## src/rtl/stream_arb2_pkg.sv

```systemverilog
// -----------------------------------------------------------------------------
// stream_arb_pkg
// Shared definitions for the two-source round-robin stream arbiter.
//   DEF_DATA_W : default data word width
//   DEF_CNT_W  : default saturating grant-counter width
//   word_t     : one data word at the default width
//   src_e      : source identifier used for grant, last-grant pointer and sel
// -----------------------------------------------------------------------------
package stream_arb_pkg;

  localparam int DEF_DATA_W = 4;
  localparam int DEF_CNT_W  = 8;

  typedef logic [DEF_DATA_W-1:0] word_t;

  typedef enum logic {
    SRC0 = 1'b0,
    SRC1 = 1'b1
  } src_e;

endpackage : stream_arb_pkg

```

## src/rtl/stream_arb2_if.sv

```systemverilog
// -----------------------------------------------------------------------------
// stream_arb2_if
// Bundles the two producer handshakes, the consumer handshake, the selector
// control line and the debug counters of stream_arb2.
//   d0/v0/r0, d1/v1/r1 : producer valid/ready channels
//   y/y_valid/y_ready  : registered consumer channel
//   sel                : select of the last accepted word (0 = d0, 1 = d1)
//   cnt0/cnt1          : saturating per-source accept counts
// Modports:
//   slave  : the arbiter side
//   master : the environment side (producers, consumer, observers)
// -----------------------------------------------------------------------------
interface stream_arb2_if
  import stream_arb_pkg::*;
#(
  parameter int DATA_W = DEF_DATA_W,
  parameter int CNT_W  = DEF_CNT_W
);

  logic [DATA_W-1:0] d0;
  logic              v0;
  logic              r0;
  logic [DATA_W-1:0] d1;
  logic              v1;
  logic              r1;
  logic [DATA_W-1:0] y;
  logic              y_valid;
  logic              y_ready;
  logic              sel;
  logic [CNT_W-1:0]  cnt0;
  logic [CNT_W-1:0]  cnt1;

  modport slave (
    input  d0, v0, d1, v1, y_ready,
    output r0, r1, y, y_valid, sel, cnt0, cnt1
  );

  modport master (
    output d0, v0, d1, v1, y_ready,
    input  r0, r1, y, y_valid, sel, cnt0, cnt1
  );

endinterface : stream_arb2_if

```

## src/rtl/stream_arb2_sat_cnt.sv

```systemverilog
// -----------------------------------------------------------------------------
// sat_cnt
// Up-counter that sticks at its all-ones value instead of wrapping.
//   clk   : clock, rising edge
//   rst_n : asynchronous active-low reset, clears the count
//   inc   : add one on the next rising edge (ignored once saturated)
//   q     : current count
// -----------------------------------------------------------------------------
module sat_cnt #(
  parameter int CNT_W = 8
) (
  input  logic             clk,
  input  logic             rst_n,
  input  logic             inc,
  output logic [CNT_W-1:0] q
);

  logic [CNT_W-1:0] cnt_q;
  logic [CNT_W-1:0] cnt_d;

  always_comb begin
    cnt_d = cnt_q;
    if (inc && (cnt_q != {CNT_W{1'b1}})) begin
      cnt_d = cnt_q + 1'b1;
    end
  end

  always_ff @(posedge clk or negedge rst_n) begin
    if (!rst_n) begin
      cnt_q <= '0;
    end else begin
      cnt_q <= cnt_d;
    end
  end

  assign q = cnt_q;

endmodule : sat_cnt

```

## src/rtl/stream_arb2.sv

```systemverilog
// -----------------------------------------------------------------------------
// stream_arb2
// Two-source round-robin arbiter with a registered output stage, placed
// directly upstream of a 2:1 data selector.
//   clk   : clock, all state updates on the rising edge
//   rst_n : asynchronous active-low reset
//   bus   : stream_arb2_if.slave
//           d0/v0/r0, d1/v1/r1 producer handshakes,
//           y/y_valid/y_ready registered consumer handshake,
//           sel selector control, cnt0/cnt1 saturating accept counts
// The output register loads whenever it is empty or being drained, so a word
// can leave and a new one enter on the same edge (one word per cycle).
// -----------------------------------------------------------------------------
module stream_arb2
  import stream_arb_pkg::*;
#(
  parameter int DATA_W = DEF_DATA_W,
  parameter int CNT_W  = DEF_CNT_W
) (
  input  logic           clk,
  input  logic           rst_n,
  stream_arb2_if.slave   bus
);

  // Output stage and round-robin state.
  logic [DATA_W-1:0] y_q,       y_d;
  logic              y_valid_q, y_valid_d;
  src_e              sel_q,     sel_d;
  src_e              last_q,    last_d;

  // Arbitration.
  logic ld;
  src_e grant;
  logic r0_w;
  logic r1_w;
  logic xfer0;
  logic xfer1;

  // The register can take a word when it is empty or its word leaves now.
  assign ld = ~y_valid_q | bus.y_ready;

  always_comb begin
    // NOTE: every signal written here gets a default first, so no path
    // leaves it unassigned and no latch is inferred.
    grant = SRC0;
    if (bus.v0 && bus.v1) begin
      // Contention: the source that did not win last time goes now.
      grant = (last_q == SRC0) ? SRC1 : SRC0;
    end else if (bus.v1) begin
      grant = SRC1;
    end
  end

  // Readies depend on the valids (through grant) but never the reverse.
  assign r0_w  = ld & bus.v0 & (grant == SRC0);
  assign r1_w  = ld & bus.v1 & (grant == SRC1);
  assign xfer0 = bus.v0 & r0_w;
  assign xfer1 = bus.v1 & r1_w;

  always_comb begin
    y_d       = y_q;
    y_valid_d = y_valid_q;
    sel_d     = sel_q;
    last_d    = last_q;
    if (xfer0) begin
      y_d       = bus.d0;
      y_valid_d = 1'b1;
      sel_d     = SRC0;
      last_d    = SRC0;
    end else if (xfer1) begin
      y_d       = bus.d1;
      y_valid_d = 1'b1;
      sel_d     = SRC1;
      last_d    = SRC1;
    end else if (y_valid_q && bus.y_ready) begin
      // Drain with nothing to replace it: data and sel keep their values.
      y_valid_d = 1'b0;
    end
  end

  always_ff @(posedge clk or negedge rst_n) begin
    if (!rst_n) begin
      y_q       <= '0;
      y_valid_q <= 1'b0;
      sel_q     <= SRC0;
      // Pointer starts at source 1 so source 0 wins the first contest.
      last_q    <= SRC1;
    end else begin
      // NOTE: registers take non-blocking assignments so every flop samples
      // the pre-edge values regardless of statement order.
      y_q       <= y_d;
      y_valid_q <= y_valid_d;
      sel_q     <= sel_d;
      last_q    <= last_d;
    end
  end

  sat_cnt #(
    .CNT_W (CNT_W)
  ) u_cnt0 (
    .clk   (clk),
    .rst_n (rst_n),
    .inc   (xfer0),
    .q     (bus.cnt0)
  );

  sat_cnt #(
    .CNT_W (CNT_W)
  ) u_cnt1 (
    .clk   (clk),
    .rst_n (rst_n),
    .inc   (xfer1),
    .q     (bus.cnt1)
  );

  assign bus.r0      = r0_w;
  assign bus.r1      = r1_w;
  assign bus.y       = y_q;
  assign bus.y_valid = y_valid_q;
  assign bus.sel     = sel_q;

endmodule : stream_arb2

```

## src/flat_wrapper.sv

```systemverilog
// flat-port wrapper written by rule: the top's interface ports become plain ports
module stream_arb2_flat import stream_arb_pkg::*;
#(
  parameter int DATA_W = DEF_DATA_W,
  parameter int CNT_W  = DEF_CNT_W
)
  (clk, rst_n, bus_d0, bus_v0, bus_d1, bus_v1, bus_y_ready, bus_r0, bus_r1, bus_y, bus_y_valid, bus_sel, bus_cnt0, bus_cnt1);
  stream_arb2_if #(.DATA_W(DATA_W), .CNT_W(CNT_W)) bus_i ();
  input  logic clk;
  input  logic rst_n;
  input wire logic [$bits(bus_i.d0)-1:0] bus_d0;
  input wire logic [$bits(bus_i.v0)-1:0] bus_v0;
  input wire logic [$bits(bus_i.d1)-1:0] bus_d1;
  input wire logic [$bits(bus_i.v1)-1:0] bus_v1;
  input wire logic [$bits(bus_i.y_ready)-1:0] bus_y_ready;
  output wire logic [$bits(bus_i.r0)-1:0] bus_r0;
  output wire logic [$bits(bus_i.r1)-1:0] bus_r1;
  output wire logic [$bits(bus_i.y)-1:0] bus_y;
  output wire logic [$bits(bus_i.y_valid)-1:0] bus_y_valid;
  output wire logic [$bits(bus_i.sel)-1:0] bus_sel;
  output wire logic [$bits(bus_i.cnt0)-1:0] bus_cnt0;
  output wire logic [$bits(bus_i.cnt1)-1:0] bus_cnt1;
  assign bus_i.d0 = bus_d0;
  assign bus_i.v0 = bus_v0;
  assign bus_i.d1 = bus_d1;
  assign bus_i.v1 = bus_v1;
  assign bus_i.y_ready = bus_y_ready;
  assign bus_r0 = bus_i.r0;
  assign bus_r1 = bus_i.r1;
  assign bus_y = bus_i.y;
  assign bus_y_valid = bus_i.y_valid;
  assign bus_sel = bus_i.sel;
  assign bus_cnt0 = bus_i.cnt0;
  assign bus_cnt1 = bus_i.cnt1;
  stream_arb2 #(.DATA_W(DATA_W), .CNT_W(CNT_W)) u_core (.clk(clk), .rst_n(rst_n), .bus(bus_i));
endmodule
```

## config.mk

```make
export PLATFORM = asap7
export DESIGN_NAME = stream_arb2_flat
export DESIGN_NICKNAME = d
export VERILOG_FILES = /design/src/rtl/stream_arb2_pkg.sv /design/src/rtl/stream_arb2_if.sv /design/src/rtl/stream_arb2_sat_cnt.sv /design/src/rtl/stream_arb2.sv /design/src/flat_wrapper.sv
export SDC_FILE = /design/constraint.sdc
export NUM_CORES = 1
export LEC_CHECK = 0
export ABC_AREA = 0
export BUFFER_PORTS_ARGS = -buffer_cell BUFx2_ASAP7_75t_R
export CORE_MARGIN = 1
export CORE_UTILIZATION = 53
export CORNER = TC
export CTS_BUF_LIST = BUFx8_ASAP7_75t_R BUFx16f_ASAP7_75t_R
export DETAILED_ROUTE_END_ITERATION = 8
export MAX_ROUTING_LAYER = M5
export PLACE_DENSITY_LB_ADDON = 0.25
export SYNTH_ARGS = -nofsm -noshare
export SYNTH_HDL_FRONTEND = slang
export SYNTH_SLANG_ARGS = --single-unit
```

## constraint.sdc

```tcl
# times in ps, capacitances in fF
create_clock -name clk -period 320 [get_ports clk]
set_input_delay 48 -clock clk [delete_from_list [all_inputs] [get_ports clk]]
set_output_delay 48 -clock clk [all_outputs]
set_load 2 [all_outputs]
```

==> run metrics, run 1 <==
outcome finished clean; Mapped Area 17.6 µm²; Final period util 93.8%; Fin Setup TNS 0 ps; Final Skew 2.12 ps; Starting Density 54.2%; Lkg Pwr 15.0 nW; dpl ws 64.5 ps; Worst path top cell family by delay flip-flops; slowest CP cell DFFASRHQNx1; Avg Cell Area, Syn 0.142 µm²; max_cap viols 0; maximum VDD drop 8210 µV; Achievable Freq 3330 MHz; #FFs+latches synth 23; routed wl M3 174 µm; Yosys cell types 24; hold crit path type in2async; wire length of the first global-routing pass 558 µm; M4 wire length 30 µm; area fraction in compound gates after synthesis 14.8%; die area 60.2 µm²; cts repair resizes 0; clk slew on worst S/H paths 19 ps; vias in the first global route 1307; share of layout cells above drive strength 1 36.8%; Tmin final 300 ps; DRT Pass-1 Iters 2; core footprint 32.5 µm²; Syn. warnings 1; HPWL after DPL 265 µm; Worst Tran Pin Value 102 ps; WP data required 272 ps; number of diodes 0; final worst setup slack 19.8 ps; die height 7.76 µm; crit path cell chain OAI21x1, AO21x1, INVx1, BUFx2; routed wire length 343 µm; CP arrival 252 ps; CTS buffer count 3; WL/cell 1.51 µm; CTS Hold Bufs 0; most frequent cell after synthesis INVx1; worst path buffer plus inverter count 2; largest family of logic cells by synthesized area simple AND/OR/NAND/NOR gates; CTS root buf BUFx8; GRT overflow 0; PwrDens 16000 nW/µm²; Slew Limit Fails 0; Setup Buffers After CTS 0; Clock Path Buffers 2; Synth area leader DFFASRHQNx1; Post-route DRC 0; Sink Count 23; critical path capture point type output pin; CTS tree built; simple-gate share of the synthesized area 23.1%; Slew headroom 68.1%; Synth top area share 49.6%; pin count of the biggest net entering global routing 24; Worst Setup Path Type reg2out; Final nets 199; area growth from synthesis to layout 30.2%; Syn Inst Count 124; register area share after synthesis 49.6%; ys flop type DFFASRHQNx1; startpoint types register; routability cong. 0.559; Critical Path Max Stage Delay 78 ps; Finish-stage setup viols 0; H-tree depth 1; Post-Layout Cell Count 227; WL M2 121 µm; worst-path maximum fanout 6; placed cells 223; Worst-Skew Late Latency 47 ps; Synth area leaders DFFASRHQNx1 50%, INVx1 6.2%, XNOR2x2 4.6%, OR3x1 4.5%, AO21x1 3.5%; all-layer global routing usage 9.53%; Port-buffer cells 36; ys async rst share 100%; initial drt markers 37; setup repair after global routing missed its margin false; vias per inst 5.74; Horiz. Die Dim 7.76 µm; Ports 37; final hold violation count 0; post-synthesis adder-cell area fraction 0%; XOR/XNOR share of the synthesized area 4.56%; post-route ant nets 0; row count 21; Vias 1303; top cells by count, synth 25 x INVx1, 23 x DFFASRHQNx1, 9 x OR3x1; total power draw 366 µW
[report_power, final]
group	internal, mW	switching, mW	total, mW
clock network	0.0328	0.0279	0.0607
registers	0.120	0.0324	0.153
logic	0.0789	0.0736	0.153
[per-layer routing]
metal,share of wire (%),global-route usage (%)
M2,35,15.2
M3,51,15.6
M4,8.7,2.17
M5,5.0,2.76
M6,0,-
M7,0,-
[cells in the final DEF (no fill, tap or decap)]
cell,netlist,layout
NAND2x1,6,6
OR4x1,4,4
AOI21x1,2,2
AO21x1,7,7
BUFx3,2,1
AND3x1,1,1
OR2x2,2,2
BUFx2,0,36
OA21x2,6,6
OAI21x1,5,5
BUFx8,0,3
AO22x1,1,1
OR3x1,9,9
INVx1,25,25
OR5x1,3,3
OA22x2,3,3
AND4x1,1,1
INVx2,0,1
OR3x2,1,1
AND2x2,6,6
NOR2x1,7,7
OR4x2,2,2
INVx4,1,1
XNOR2x2,5,5
DFFASRHQNx1,23,23
AND2x4,1,1
TIEHIx1,1,23
[final cells by class]
cell class | count | area [µm²]
multi-input combinational | 72 | 7.46
tap | 42 | 1.22
clock buffer | 3 | 0.525
tie | 23 | 1.01
fill | 181 | 9.56
clock inverter | 1 | 0.0583
timing repair buffer | 37 | 2.71
inverter | 26 | 1.18
sequential | 23 | 8.72
[logic make-up after synthesis]
kind of cell / count (synthesis)
buf+inv: 28
simple gates: 43
flops: 23
other cells: 1
compound gates: 24
xor+xnor: 5
[sequential cells by signal (all words and copies together) (netlist names)]
register and cells:
u_core.u_cnt0.q 8, u_core.u_cnt1.q 8, u_core.bus.y 4, u_core.bus.sel 1, u_core.bus.y_valid 1, u_core.last_q 1
[path summary, 6_finish.rpt]
kind | from | endpoint | slack, ps | depth (start not counted)
setup / recovery | u_core.bus.y_valid | bus_r1 | 20 | 4
hold / removal | rst_n | u_core.u_cnt1.q[6] | 13 | 1
setup reg to reg | u_core.bus.y_valid | u_core.u_cnt1.q[7] | 67 | 5
hold reg to reg | u_core.u_cnt0.q[7] | u_core.u_cnt0.q[7] | 60 | 1
max in group asynchronous | rst_n | u_core.last_q | 253 | 1
min in group clk | bus_d0[2] | u_core.bus.y[2] | 23 | 2
[metrics by stage]
step	utilization (%)	cell area, µm²	hold WS (ps)
2_1_floorplan	-	18.5	21.3
3_3_place_gp	68.7	22.3	58.2
3_5_place_dp	68.7	22.3	59.1
4_1_cts	70.5	22.9	16.8
5_1_grt	70.5	22.9	16.2
6_report	70.5	22.9	13.5
(Power assumes the default switching activity.)
==> inputs of run 2 (changes only) <==
--- a/config.mk
+++ b/config.mk
@@ -8,7 +8,7 @@
 export ABC_AREA = 0
 export BUFFER_PORTS_ARGS = -buffer_cell BUFx2_ASAP7_75t_R
 export CORE_MARGIN = 1
-export CORE_UTILIZATION = 53
+export CORE_UTILIZATION = 57
 export CORNER = TC
 export CTS_BUF_LIST = BUFx8_ASAP7_75t_R BUFx16f_ASAP7_75t_R
 export DETAILED_ROUTE_END_ITERATION = 8
==> constraint.sdc (replaced) <==
# times in ps, capacitances in fF
create_clock -name clk -period 380 [get_ports clk]
set_input_delay 57 -clock clk [delete_from_list [all_inputs] [get_ports clk]]
set_output_delay 57 -clock clk [all_outputs]
set_load 2 [all_outputs]
==> run 2 against run 1 <==
Net effect:
- critical path depth stayed put
- sequential power down 16%
- routed wire length down 7.6%
- clock power is 19% lower
- cell area is 0.70% lower
- sequential share of layout area grew 0.27 points
- largest power group unchanged
- highest routed layer unchanged
==> run metrics, run 2 (synthesis results as in run 1) <==
Post-route DRC 0; Slew Limit Fails 0; hold crit path type in2async; Finish-stage setup viols 0; PwrDens 13400 nW/µm²; grt M2 use 16.1%; Achievable Freq 2860 MHz; WL/cell 1.42 µm; Vias 1252; wire length of the first global-routing pass 544 µm; initial drt markers 35; final worst setup slack 30.0 ps; area growth from synthesis to layout 29.3%; Final nets 198; cts repair resizes 0; all-layer global routing usage 9.50%; CTS buffer count 3; dpl ws 82.2 ps; outcome finished clean; routability cong. 0.580; Port-buffer cells 36; Ports 37; share of layout cells above drive strength 1 35.9%; placed cells 220; die height 7.55 µm; Post-Layout Cell Count 224; DP Area 22.2 µm²; final hold violation count 0; Worst Setup Path Type reg2out; CTS tree built; Worst Tran Pin Value 108 ps; routed wire length 317 µm; GRT Max-Usage Layer M2; Tmin final 350 ps; clk slew on worst S/H paths 16 ps; Setup Buffers After CTS 0; Worst-Skew Late Latency 45 ps; pin count of the biggest net entering global routing 24; CTS Hold Bufs 0; Horiz. Die Dim 7.55 µm; vias per inst 5.59; WP data required 323 ps; Clock Path Buffers 2; worst-path maximum fanout 15; GRT overflow 0; commonest non-fill, non-tap cell in the layout BUFx2; CTS root buf BUFx8; Starting Density 59.1%; vias in the first global route 1219; startpoint types register; commonest cells after routing, fill and taps aside 36 x BUFx2, 26 x INVx1, 23 x DFFASRHQNx1, 23 x TIEHIx1, 9 x OR3x1; Sink Count 23; M3 Use GR 14.0%; Lkg Pwr 14.8 nW; HPWL after DPL 254 µm; CP arrival 293 ps; H-tree depth 1; post-route ant nets 0; die area 57.1 µm²; Final Skew 2.19 ps; maximum VDD drop 7000 µV; max_cap viols 0; core footprint 29.7 µm²; DRT Pass-1 Iters 2; design area 22.7 µm²; setup repair after global routing missed its margin false; Slew headroom 66.3%; Final period util 92.1%; number of diodes 0; row count 20; GR Util M4 2.52%; critical path capture point type output pin; setup slack, reg-to-reg 105 ps; Fin Setup TNS 0 ps
[run 2: cell count changes in the layout (fill, tap and decap cells not counted), sizes merged]
cell,delta
BUF,-1
[run 2: path summary, 6_finish.rpt]
path                                    startpoint            endpoint  cells after the start
worst max-delay path            u_core.bus.y_valid              bus_r1                      4
worst min-delay path                         rst_n     u_core.bus.y[1]                      1
min in group clk                         bus_d0[0]     u_core.bus.y[0]                      2
max in group asynchronous                    rst_n       u_core.last_q                      1
worst min register to register  u_core.u_cnt0.q[7]  u_core.u_cnt0.q[7]                      1
worst max register to register  u_core.bus.y_valid     u_core.bus.y[3]                      5
[run 2: final cells by class]
| type | count | area [µm²] |
|---|---|---|
| Clock buffer | 3 | 0.525 |
| Clock inverter | 1 | 0.0437 |
| Fill cell | 139 | 7.01 |
| Inverter | 26 | 1.18 |
| Multi-Input combinational cell | 72 | 7.46 |
| Sequential cell | 23 | 8.72 |
| Tap cell | 40 | 1.17 |
| Tie cell | 23 | 1.01 |
| Timing Repair Buffer | 36 | 2.62 |
[run 2: through the flow]
stage	hold slack [ps]	utilization [%]	total power [mW]
6_report	24.1	76.4	0.305
5_1_grt	26.4	76.4	0.317
4_1_cts	26.4	76.4	0.307
3_5_place_dp	58.7	74.5	0.258
3_3_place_gp	58.4	74.5	0.256
2_1_floorplan	30.3	-	0.220
[run 2: critical path: stages, from the launching register on]
cell	delay, ps
DFFASRHQNx1	77
OAI21x1	27
AO21x1	62
INVx1	43
BUFx2	35
[run 2: report_power, final]
part           total, mW  internal, mW  switching, mW
sequential         0.128         0.101         0.0267
combinational      0.128        0.0662         0.0614
clock             0.0493        0.0274         0.0219
[run 2: layer usage]
metal  routed length [µm]  up-vias
M3                    149       82
M4                     30       20
M2                    119      649
M5                     18        0
M6                      0        0
M1                      -      501
M7                      0        -
